--- src/rtl/cortex_m0_exc_entry.sv ---
// Cortex-M0 exception entry sequencer: accepts an NVIC request, pushes the
// 8-word stack frame, fetches the vector and hands PC/SP/LR/IPSR to the core.
module cortex_m0_exc_entry #(
  parameter logic [31:0] VECTOR_BASE = 32'h0000_0000,
  parameter int          EXC_NUM_W   = 6
) (
  input  logic                 clk,
  input  logic                 reset,
  input  logic                 exc_req,
  input  logic [EXC_NUM_W-1:0] exc_num,
  output logic                 exc_ack,
  input  logic [31:0]          cur_sp,
  input  logic [31:0]          ret_pc,
  input  logic [31:0]          xpsr_in,
  input  logic                 in_handler,
  input  logic                 spsel,
  output logic [3:0]           rf_raddr,
  input  logic [31:0]          rf_rdata,
  output logic                 bus_req,
  output logic                 bus_write,
  output logic [31:0]          bus_addr,
  output logic [31:0]          bus_wdata,
  input  logic                 bus_ready,
  input  logic                 bus_err,
  input  logic [31:0]          bus_rdata,
  output logic                 entry_busy,
  output logic                 entry_done,
  output logic [31:0]          new_pc,
  output logic [31:0]          new_sp,
  output logic [31:0]          new_lr,
  output logic [EXC_NUM_W-1:0] new_ipsr,
  output logic                 lockup
);

  typedef enum logic [2:0] {
    S_IDLE,
    S_PUSH,
    S_VECTOR,
    S_DONE,
    S_LOCKUP
  } state_t;

  state_t               state_reg, state_next;
  logic [2:0]           idx_reg;
  logic [EXC_NUM_W-1:0] num_reg;
  logic [31:0]          pc_reg;
  logic [31:0]          xpsr_reg;
  logic [31:0]          frame_reg;
  logic [31:0]          exc_ret_reg;

  logic        accept;
  logic [31:0] aligned_sp;
  logic [31:0] frame_calc;
  logic [31:0] xpsr_stk;
  logic [31:0] exc_ret_calc;
  logic [31:0] vec_addr;
  logic        vec_ok;

  assign accept     = (state_reg == S_IDLE) && exc_req;
  // Frame must be 8-byte aligned; xPSR bit9 records whether padding was inserted.
  assign aligned_sp = cur_sp[2] ? (cur_sp - 32'd4) : cur_sp;
  assign frame_calc = aligned_sp - 32'd32;
  assign xpsr_stk   = {xpsr_in[31:10], cur_sp[2], xpsr_in[8:0]};
  assign exc_ret_calc = in_handler ? 32'hFFFF_FFF1 :
                        spsel      ? 32'hFFFF_FFFD : 32'hFFFF_FFF9;
  assign vec_addr   = VECTOR_BASE + {{(30-EXC_NUM_W){1'b0}}, num_reg, 2'b00};
  assign vec_ok     = bus_ready && !bus_err && bus_rdata[0];

  always_comb begin
    state_next = state_reg;
    exc_ack    = 1'b0;
    bus_req    = 1'b0;
    bus_write  = 1'b0;
    bus_addr   = 32'd0;
    bus_wdata  = 32'd0;
    rf_raddr   = 4'd0;
    entry_busy = 1'b0;
    entry_done = 1'b0;
    lockup     = 1'b0;
    case (state_reg)
      S_IDLE: begin
        if (exc_req) begin
          exc_ack    = 1'b1;
          state_next = S_PUSH;
        end
      end
      S_PUSH: begin
        entry_busy = 1'b1;
        bus_req    = 1'b1;
        bus_write  = 1'b1;
        bus_addr   = frame_reg + {27'd0, idx_reg, 2'b00};
        case (idx_reg)
          3'd4:    rf_raddr = 4'd12;
          3'd5:    rf_raddr = 4'd14;
          default: rf_raddr = {1'b0, idx_reg};
        endcase
        case (idx_reg)
          3'd6:    bus_wdata = pc_reg;
          3'd7:    bus_wdata = xpsr_reg;
          default: bus_wdata = rf_rdata;
        endcase
        if (bus_ready) begin
          if (bus_err)
            state_next = S_LOCKUP;
          else if (idx_reg == 3'd7)
            state_next = S_VECTOR;
        end
      end
      S_VECTOR: begin
        entry_busy = 1'b1;
        bus_req    = 1'b1;
        bus_addr   = vec_addr;
        if (bus_ready)
          state_next = vec_ok ? S_DONE : S_LOCKUP;
      end
      S_DONE: begin
        entry_busy = 1'b1;
        entry_done = 1'b1;
        state_next = S_IDLE;
      end
      S_LOCKUP: begin
        lockup = 1'b1;
      end
      default: state_next = S_IDLE;
    endcase
  end

  always_ff @(posedge clk or negedge reset) begin
    if (!reset) begin
      state_reg   <= S_IDLE;
      idx_reg     <= 3'd0;
      num_reg     <= '0;
      pc_reg      <= 32'd0;
      xpsr_reg    <= 32'd0;
      frame_reg   <= 32'd0;
      exc_ret_reg <= 32'd0;
      new_pc      <= 32'd0;
      new_sp      <= 32'd0;
      new_lr      <= 32'd0;
      new_ipsr    <= '0;
    end else begin
      state_reg <= state_next;
      if (accept) begin
        idx_reg     <= 3'd0;
        num_reg     <= exc_num;
        pc_reg      <= ret_pc;
        xpsr_reg    <= xpsr_stk;
        frame_reg   <= frame_calc;
        exc_ret_reg <= exc_ret_calc;
      end
      // idx wraps to 0 after the eighth word, ready for the next entry
      if (state_reg == S_PUSH && bus_ready && !bus_err)
        idx_reg <= idx_reg + 3'd1;
      if (state_reg == S_VECTOR && vec_ok) begin
        new_pc   <= {bus_rdata[31:1], 1'b0};
        new_sp   <= frame_reg;
        new_lr   <= exc_ret_reg;
        new_ipsr <= num_reg;
      end
    end
  end

endmodule

--- config.mk ---
export PLATFORM = ihp-sg13g2
export DESIGN_NAME = cortex_m0_exc_entry
export DESIGN_NICKNAME = d
export VERILOG_FILES = /design/src/rtl/cortex_m0_exc_entry.sv
export SDC_FILE = /design/constraint.sdc
export NUM_CORES = 1
export LEC_CHECK = 0
export BUFFER_PORTS_ARGS = -buffer_cell sg13g2_buf_2
export CAP_MARGIN = 20
export CORE_MARGIN = 20
export CORE_UTILIZATION = 45
export CTS_BUF_LIST = sg13g2_buf_4
export CTS_CLUSTER_DIAMETER = 50
export DETAILED_ROUTE_END_ITERATION = 8
export PLACE_DENSITY = 0.81
export SETUP_SLACK_MARGIN = 0.2
export SYNTH_ARGS = -nofsm -noshare
export SYNTH_HDL_FRONTEND = slang
export SYNTH_SLANG_ARGS = --single-unit
--- constraint.sdc ---
create_clock -name clk -period 1.9 [get_ports clk]
set_input_delay 0.19 -clock clk [delete_from_list [all_inputs] [get_ports clk]]
set_output_delay 0.19 -clock clk [all_outputs]
set_load 0.03 [all_outputs]
==> results, run 1 <==
- The run finished, with violations left.
- The final reports fail on fanout limit, setup timing.
- At the pin with the least slew margin, the transition time is about 0.34 ns.
- The tightest min-delay check is of the primary input to flip-flop type.
- The source-to-sink clock delay at the later pin of the worst-skew pair is slightly below 0.4 ns.
- The kind of start point of the critical path is a flip-flop.
- The largest buffer count on any clock path is 3.
- The post-route standard cell area excluding fillers is 23610 um^2.
- For this run, global-route usage on Metal3 was measured as between 15 and 20%.
- The average footprint of a synthesized cell is about 19 um^2.
- Entering global routing, the biggest net connects 17 pins.
- The biggest area contributor in the post-synthesis netlist is dfrbpq_1.
- For this block, the routed nets add up to roughly 48 mm of wire.
- Yosys attributes the largest share of cell area to dfrbpq_1, mux2_1, nand2_1, a21oi_1, xnor2_1.
- By count the netlist is led by dfrbpq_1, mux2_1, nand2_1.
- The cell area after placement is 19850 um^2.
- The arrival time at the worst endpoint is roughly 1.7 ns.
- The root buffer cell is buf_4.
- In this run the register-to-register setup slack is between 0.3 and 0.4 ns.
- The post-route minimum period is between 1.5 and 2 ns.
- The depth of the CTS H-tree is 5.
- In this run the count of I/O pins placed on the die edge is between 300 and 400.
- Among all flip-flop cells after synthesis, the most frequent one is dfrbpq_1.
- At the worst endpoint, the required time is roughly 1.7 ns.
- In this run the horizontal extent of the chip is 232.4 um.
- Global routing used 11.03% of the available tracks.
- Once routing completed, OpenROAD measured the worst setup slack at -0.02549 ns.
- The sequential element share of the synthesized area is between 50% and 60%.
- The register bit total from synthesis is roughly 180.
- The max-fanout violation count was 1.
- The tool flagged a number of max-cap violations equal to 0.
- The initial antenna violation count was 0.
- The Metal4 track demand over resource is less than 1%.
- The total length of routed Metal4 wires is ~2.9 mm.
- The number of hold violations in the final report is 0.
- The routing usage on Metal2 is approximately 30%.
- On the final layout, the worst clock skew is around 0.015 ns.
- The startpoint identified for the worst hold timing path is cur_sp[15].
- Timing would allow up to ~520 MHz.
- The number of nets with antenna violations after routing is 0.
- Counting the buffers created by CTS gives 49.
- The placer congestion estimate is 0.5745.
- Port buffering added between 300 and 400 buffers.
- Metal2 is the most crowded layer.
- The floorplan step defined a die boundary enclosing between 50000 and 60000 um^2.
- The number of endpoints failing setup at the final stage is 2.
- In the final design database the tool counted around 1700 nets.
- Synthesis produced 887 cells.
- The worst setup timing slack at the placement stage is about 0.30 ns.
- The area of the mapped netlist is about 17000 um^2.
- Across all layers, the routed design uses about 9000 vias.
- The Yosys warning count is 1.
- In the final layout, the share of cells above drive strength 1 is ~34%.
- The routed length per instance is 32.50 um.
- For this run, the share of the core covered by cells in the final layout is about 65%.
- The core region is roughly 36000 um^2.
- The standby leakage power is roughly 1000 nW.
- The ratio of total power to cell area is slightly below 700 nW/um^2.
- The tightest hold path in the finished design has a slack of 0.04028 ns.
- The total overflow left after global routing is 0.
- The netlist uses 32 different library cells.
- The most common cell in the synthesized netlist is dfrbpq_1.
- Clock tree synthesis found a total of between 150 and 200 sinks.
- The number of well taps is 0.
- The TritonCTS clock tree is built.
- For this configuration, the core starts out at a cell density of between 40% and 50%.
- The clock edge transition at the registers on the reported setup and hold paths is roughly 0.050 ns.
- The floorplan has 50 rows.
- Measured along the y axis, the die boundary spans 232.4 um.
- The area overhead of the layout relative to synthesis is 41.78%.
- The endpoint identified for the worst register-to-register timing path is frame_reg[10]$_DFFE_PN0P_.
- Using the TritonRoute via totals, the vias-per-cell ratio works out to between 6 and 7.
- The number of antenna diodes in the final layout is 0.
- The first global-routing pass estimated just under 70 mm of wire.
- The number of global-route vias before repair is about 8900.
- The Metal2 layer wirelength in the final routing is 26.85 mm.
- Setup repair after global routing could not meet its margin everywhere.
- The worst register-to-register path begins at state_reg[2]$_DFFE_PN0P_.
- The critical path in this run is classified as flip-flop to primary output.
- The length of routed Metal3 wiring is between 15 and 20 mm.
- The endpoint with the worst hold slack is frame_reg[15]$_DFFE_PN0P_.
- After layout, the worst path uses 101.3% of the clock period.
- Once detailed placement completed, the half-perimeter wirelength came to between 30 and 40 mm.
- After detailed routing, the number of remaining DRC violations is 0.
- The number of pins exceeding their max-slew limit in the final report is 0.
- The detailed router finished its first iteration with between 500 and 600 violations.
- The synthesized design devotes to its leading area cell type between 50% and 60% of total area.
- For the worst flop-to-flop path, the logic depth is 10.
- For this run, the detailed router's first-pass iteration total came to 4.
- The worst-case IR drop observed on VDD is approximately 0.013 V.
- STA classifies the critical path endpoint as a primary output.
- The worst-path maximum fanout is 4.
- Headroom to the max-slew limit came out at between 80% and 90%.
- The worst hold path passes through 3 cells.
## timing repair
item	in CTS	in global routing
hold buffers	112	4
setup buffers	32	28
endpoints found under the hold margin	112	6
pin swaps	17	40
endpoints found under the setup margin	63	66
resized for setup	42	88
## layout by cell type (no fill, tap or decap), drive strengths merged
master / synthesis / routed
nor4: 13 / 13
inv: 18 / 29
nand4: 3 / 3
o21ai: 41 / 41
nand2: 105 / 105
a21o: 7 / 7
or4: 5 / 5
dfrbpq: 181 / 181
or3: 2 / 2
a22oi: 9 / 9
and4: 2 / 2
dlygate4sd3: 0 / 116
xor2: 8 / 8
buf: 99 / 575
mux2: 146 / 146
nor3: 22 / 22
and3: 7 / 7
nand2b: 10 / 10
a21oi: 73 / 73
xnor2: 35 / 35
nand3: 10 / 10
nor2: 69 / 69
tielo: 1 / 3
and2: 7 / 7
nor2b: 5 / 5
or2: 6 / 6
nand3b: 3 / 3
## worst max-delay path by stage
stage	from	endpoint	slack, ns	cells after the start
floorplan	frame_reg[15]$_DFFE_PN0P_	bus_addr[31]	0.50	7
global placement	frame_reg[14]$_DFFE_PN0P_	bus_addr[30]	0.32	6
detailed placement	frame_reg[14]$_DFFE_PN0P_	bus_addr[30]	0.30	6
CTS	frame_reg[17]$_DFFE_PN0P_	bus_addr[31]	0.15	7
global route	frame_reg[15]$_DFFE_PN0P_	bus_addr[30]	-0.11	7
finish	frame_reg[17]$_DFFE_PN0P_	bus_addr[30]	-0.03	7
## cell type report
class	instances	area [um^2]
Multi-Input combinational cell	588	6967
Timing Repair Buffer	642	6826
Clock inverter	11	59.88
Tie cell	3	21.77
Clock buffer	49	711.2
Inverter	18	107.1
Sequential cell	181	8914
Fill cell	1634	12680
## per-stage QoR
step / std cells / total power, mW / setup TNS, ns
2_1_floorplan: 889 / 11.72 / 0
3_3_place_gp: 1256 / 13.41 / 0
3_5_place_dp: 1256 / 13.58 / 0
4_1_cts: 1460 / 15.77 / 0
5_1_grt: 1492 / 16.84 / -0.3922
6_report: 1492 / 16.16 / -0.02970
## kinds of logic (layout without fill, tap and decap cells)
| family | count (synthesis) | count (layout) | synth area share, % |
|---|---|---|---|
| muxes | 146 | 146 | 15.91 |
| buffers and inverters | 117 | 720 | 6.070 |
| DFF | 181 | 181 | 53.25 |
| other | 1 | 3 | 0.04359 |
| xor gates and xnor gates | 43 | 43 | 3.749 |
| AOI/OAI and AO/OA | 130 | 130 | 7.332 |
| and+or+nand+nor | 269 | 269 | 13.64 |
## report_power, final
group          total, mW  internal [mW]  switching (mW)
logic               5.91           2.59            3.32
registers           8.33           7.56           0.765
clock network       1.92          0.962           0.955
total               16.2           11.1            5.04
## worst max-delay path: stages (launching register included)
cell,delay [ns]
dfrbpq_2,0.21
and4_1,0.20
nand4_1,0.14
buf_2,0.14
nor4_2,0.22
nand3_1,0.19
a21oi_2,0.13
buf_8,0.11
## per-layer routing
layer | up-vias | part of all wire [%]
Metal2 | 4258 | 55
Metal1 | 4323 | -
Metal3 | 397 | 39
Metal4 | 4 | 6.0
Metal5 | - | 0.045
(Power assumes the default switching activity.)
==> run 2: changes to the inputs <==
--- a/config.mk
+++ b/config.mk
@@ -6,7 +6,7 @@
 export NUM_CORES = 1
 export LEC_CHECK = 0
 export BUFFER_PORTS_ARGS = -buffer_cell sg13g2_buf_2
-export CAP_MARGIN = 20
+export CAP_MARGIN = 15
 export CORE_MARGIN = 20
 export CORE_UTILIZATION = 45
 export CTS_BUF_LIST = sg13g2_buf_4
@@ -14,6 +14,7 @@
 export DETAILED_ROUTE_END_ITERATION = 8
 export PLACE_DENSITY = 0.81
 export SETUP_SLACK_MARGIN = 0.2
+export SKIP_CTS_REPAIR_TIMING = 1
 export SYNTH_ARGS = -nofsm -noshare
 export SYNTH_HDL_FRONTEND = slang
 export SYNTH_SLANG_ARGS = --single-unit
==> run 2 against run 1 <==
  * Count of clock-buffer cells in the layout unchanged
  * Critical path depth unchanged
  * Maximum frequency down 0.32%
  * Largest power group unchanged
  * Utilization down 0.25 points
  * Die area unchanged
  * Sequential power up 0.5%
  * Non-clock buffer count down 7
  * Total power down 0.27%
  * The flow still finishes with violations (fanout limit, setup timing)
  * Cell count down 0.47%
  * Routed wire length down 1.1%
  * Register-to-register slack better by 0.05 ns
==> results, run 2 (synthesis results as in run 1) <==
- The worst-path maximum fanout is 4 (unchanged).
- The top-level I/O count is 349 (unchanged).
- The worst endpoint required time is 1.71 ns (about the same).
- The antenna diode instance count is 0 (unchanged).
- The fraction of power consumed by combinational cells is 36.1% (was 36.6%).
- The area of the core region is 36290 um^2 (unchanged).
- The final period utilization is 101.7% (was 101.3%).
- The maximum resistive drop on vdd is 0.01191 V (was 0.01327 V).
- The share of power burned in the clock network came to 12.0% (was 11.9%).
- The largest buffer count on any clock path was 3 (unchanged).
- The ratio of total power to cell area is 685.3 nW/um^2 (was 684.5 nW/um^2).
- The net switching share of the total power is 31.18% (was 31.19%).
- The via count is 8884 (was 8982).
- The via-per-instance ratio is 5.982 (was 6.020).
- The arrival time at the worst endpoint is 1.74 ns (about the same).
- The count of buffers from port buffering came to 344 (unchanged).
- The initial antenna violation count is 0 (unchanged).
- The number of global-route vias before repair is 8130 (was 8888).
- The top achievable clock speed was 517.7 MHz (was 519.3 MHz).
- The slowest cell on the critical path is and4_2 (was nor4_2).
- The post-route standard cell area excluding fillers is 23510 um^2 (was 23610 um^2).
- The number of cells on the worst hold path was 3 (unchanged).
- The number of nets with antenna violations after routing is 0 (unchanged).
- The die footprint is 53990 um^2 (unchanged).
- The number of search-and-repair iterations in the first detailed-routing pass is 4 (unchanged).
- The number of endpoints failing setup at the final stage came to 3 (was 2).
- The source-to-sink clock delay at the later pin of the worst-skew pair came to 0.40 ns (was 0.39 ns).
- The post-route minimum period is 1.932 ns (was 1.925 ns).
- The internal power of the cells is 11.09 mW (was 11.12 mW).
- The number of standard-cell rows in the floorplan was 50 (unchanged).
- The vertical die dimension came to 232.4 um (unchanged).
- The total power consumption of the routed design is 16.11 mW (was 16.16 mW).
- The endpoint class of the critical path was a primary output (unchanged).
- The starting utilization of the core area is 45.89% (unchanged).
- The max capacitance violation total is 0 (unchanged).
- The number of filler instances in the final layout is 1653 (was 1634).
- Ordered list of cells on the worst path: and4_2 > nand4_1 > buf_4 > nor4_2 > nand3_1 > a21oi_1 > buf_2 (was and4_1 > nand4_1 > buf_2 > nor4_2 > nand3_1 > a21oi_2 > buf_8).
- The worst stage delay on the critical path is 0.22 ns (about the same).
- The sequential fraction of design power is 52.0% (was 51.5%).
- The global route total overflow is 0 (unchanged).
- The placed wire-length estimate after detailed placement is 33.85 mm (unchanged).
- The area overhead of the layout relative to synthesis is 41.22% (was 41.78%).
- The number of remaining DRC errors is 0 (unchanged).
- The largest net degree at the start of global routing was 17 (unchanged).
- The horizontal die dimension is 232.4 um (unchanged).
- The cell area after placement is 19850 um^2 (unchanged).
- The final worst clock skew is 0.01371 ns (was 0.01548 ns).
- The TritonCTS clock tree is built (unchanged).
- The standby leakage power is 1007 nW (was 1004 nW).
- The worst hold-check path type is primary input to flip-flop (unchanged).
- The number of hold violations in the final report was 0 (unchanged).
- The number of sinks handled by clock tree synthesis came to 181 (unchanged).
- The number of well taps is 0 (unchanged).
- The worst-case reg-to-reg path depth is 8 (was 10).
- The number of pins exceeding their max-slew limit in the final report came to 0 (unchanged).
- The kind of start point of the critical path is a flip-flop (unchanged).
- The classification of the worst setup path is flip-flop to primary output (unchanged).
- The depth of the CTS H-tree is 5 (unchanged).
- The clock edge transition at the registers on the reported setup and hold paths was 0.05 ns (about the same).
- The minimum setup slack in the final design is -0.03171 ns (was -0.02549 ns).
- RSZ-0062 raised after global routing: yes (unchanged).
- Result of the run: finished with violations (unchanged).
- The worst setup timing slack at the placement stage was 0.3007 ns (unchanged).
- The actual slew at the worst max-slew pin came to 0.3560 ns (was 0.3386 ns).
- The placer congestion estimate came to 0.5745 (unchanged).
- Violations in the final reports: fanout limit, setup timing (unchanged).
- The max-fanout violation count is 1 (unchanged).
- The remaining max-slew budget at the tightest pin is 85.80% (was 86.50%).
- The CTS buffer count is 49 (unchanged).
- The post-detailed-routing wire length is 47.94 mm (was 48.49 mm).
- The initial detailed-routing violation count came to 609 (was 504).
- Commonest cells after routing, fill and taps aside: buf_2, dfrbpq_1, mux2_1 (unchanged).
- The routed length per instance is 32.28 um (was 32.50 um).
- The total routing usage reported by global routing is 9.842% (was 11.03%).
- The commonest non-fill, non-tap cell in the layout was buf_2 (unchanged).
- The total net switching power was 5.024 mW (was 5.040 mW).
- The root buffer cell is buf_4 (unchanged).
- The final setup TNS is -0.04896 ns (was -0.02970 ns).
- The final layout net count is 1649 (was 1656).
- The share of final-layout standard cells stronger than drive strength 1 is 33.54% (was 34.25%).
- The global-route wire length before repair was 61.44 mm (was 68.77 mm).
==> run 2: cell type report <==
cell class	count	area [um^2]	share of cell area (%)
Sequential cell	181	8912	37.90
Multi-Input combinational cell	588	6931	29.48
Timing Repair Buffer	635	6773	28.80
Clock buffer	49	711.2	3.025
Inverter	18	105.2	0.4475
Clock inverter	11	59.88	0.2546
Tie cell	3	21.77	0.09259
==> run 2: critical path: cells and delay by family, from the launching register on <==
family	cells	cell delay [ns]
buffers and inverters	2	0.31
and+or+nand+nor	4	0.70
DFF	1	0.20
AOI/OAI and AO/OA	1	0.14
==> run 2: worst paths after layout <==
kind                                                  start                           to  slack [ns]
worst max-delay path              frame_reg[14]$_DFFE_PN0P_                 bus_addr[30]       -0.03
max in group asynchronous                             reset     xpsr_reg[26]$_DFFE_PN0P_        0.85
worst max register to register     state_reg[0]$_DFFE_PN0P_    frame_reg[10]$_DFFE_PN0P_        0.40
worst min-delay path                             cur_sp[15]    frame_reg[15]$_DFFE_PN0P_        0.05
min in group asynchronous                             reset        new_lr[2]$_DFFE_PN0P_        0.40
worst min register to register  exc_ret_reg[30]$_DFFE_PN0P_  exc_ret_reg[30]$_DFFE_PN0P_        0.29
==> run 2: per-layer routing <==
metal	vias up	wire length, um	track usage [%]
Metal1	4315	-	-
Metal5	-	24	0
Metal2	4219	26810	25.71
Metal4	4	2379	0.08872
Metal3	346	18730	14.79
==> run 2: power groups by stage <==
stage	Clock (mW)	Combinational, mW	Sequential (mW)
final	1.93	5.81	8.37
after floorplan	0	3.10	8.62
after global routing	2.11	6.18	8.51
after global placement	0	5.08	8.33
after CTS	1.93	5.21	8.34
after detailed placement	0	5.18	8.40
==> run 2: stage by stage <==
stage / hold WS, ns / std cells / util, %
finish: 0.04566 / 1485 / 64.80
global route: 0.01156 / 1485 / 64.80
CTS: -0.06774 / 1316 / 56.83
detailed placement: 0.2833 / 1256 / 54.70
global placement: 0.2748 / 1256 / 54.70
floorplan: 0.2622 / 889 / -
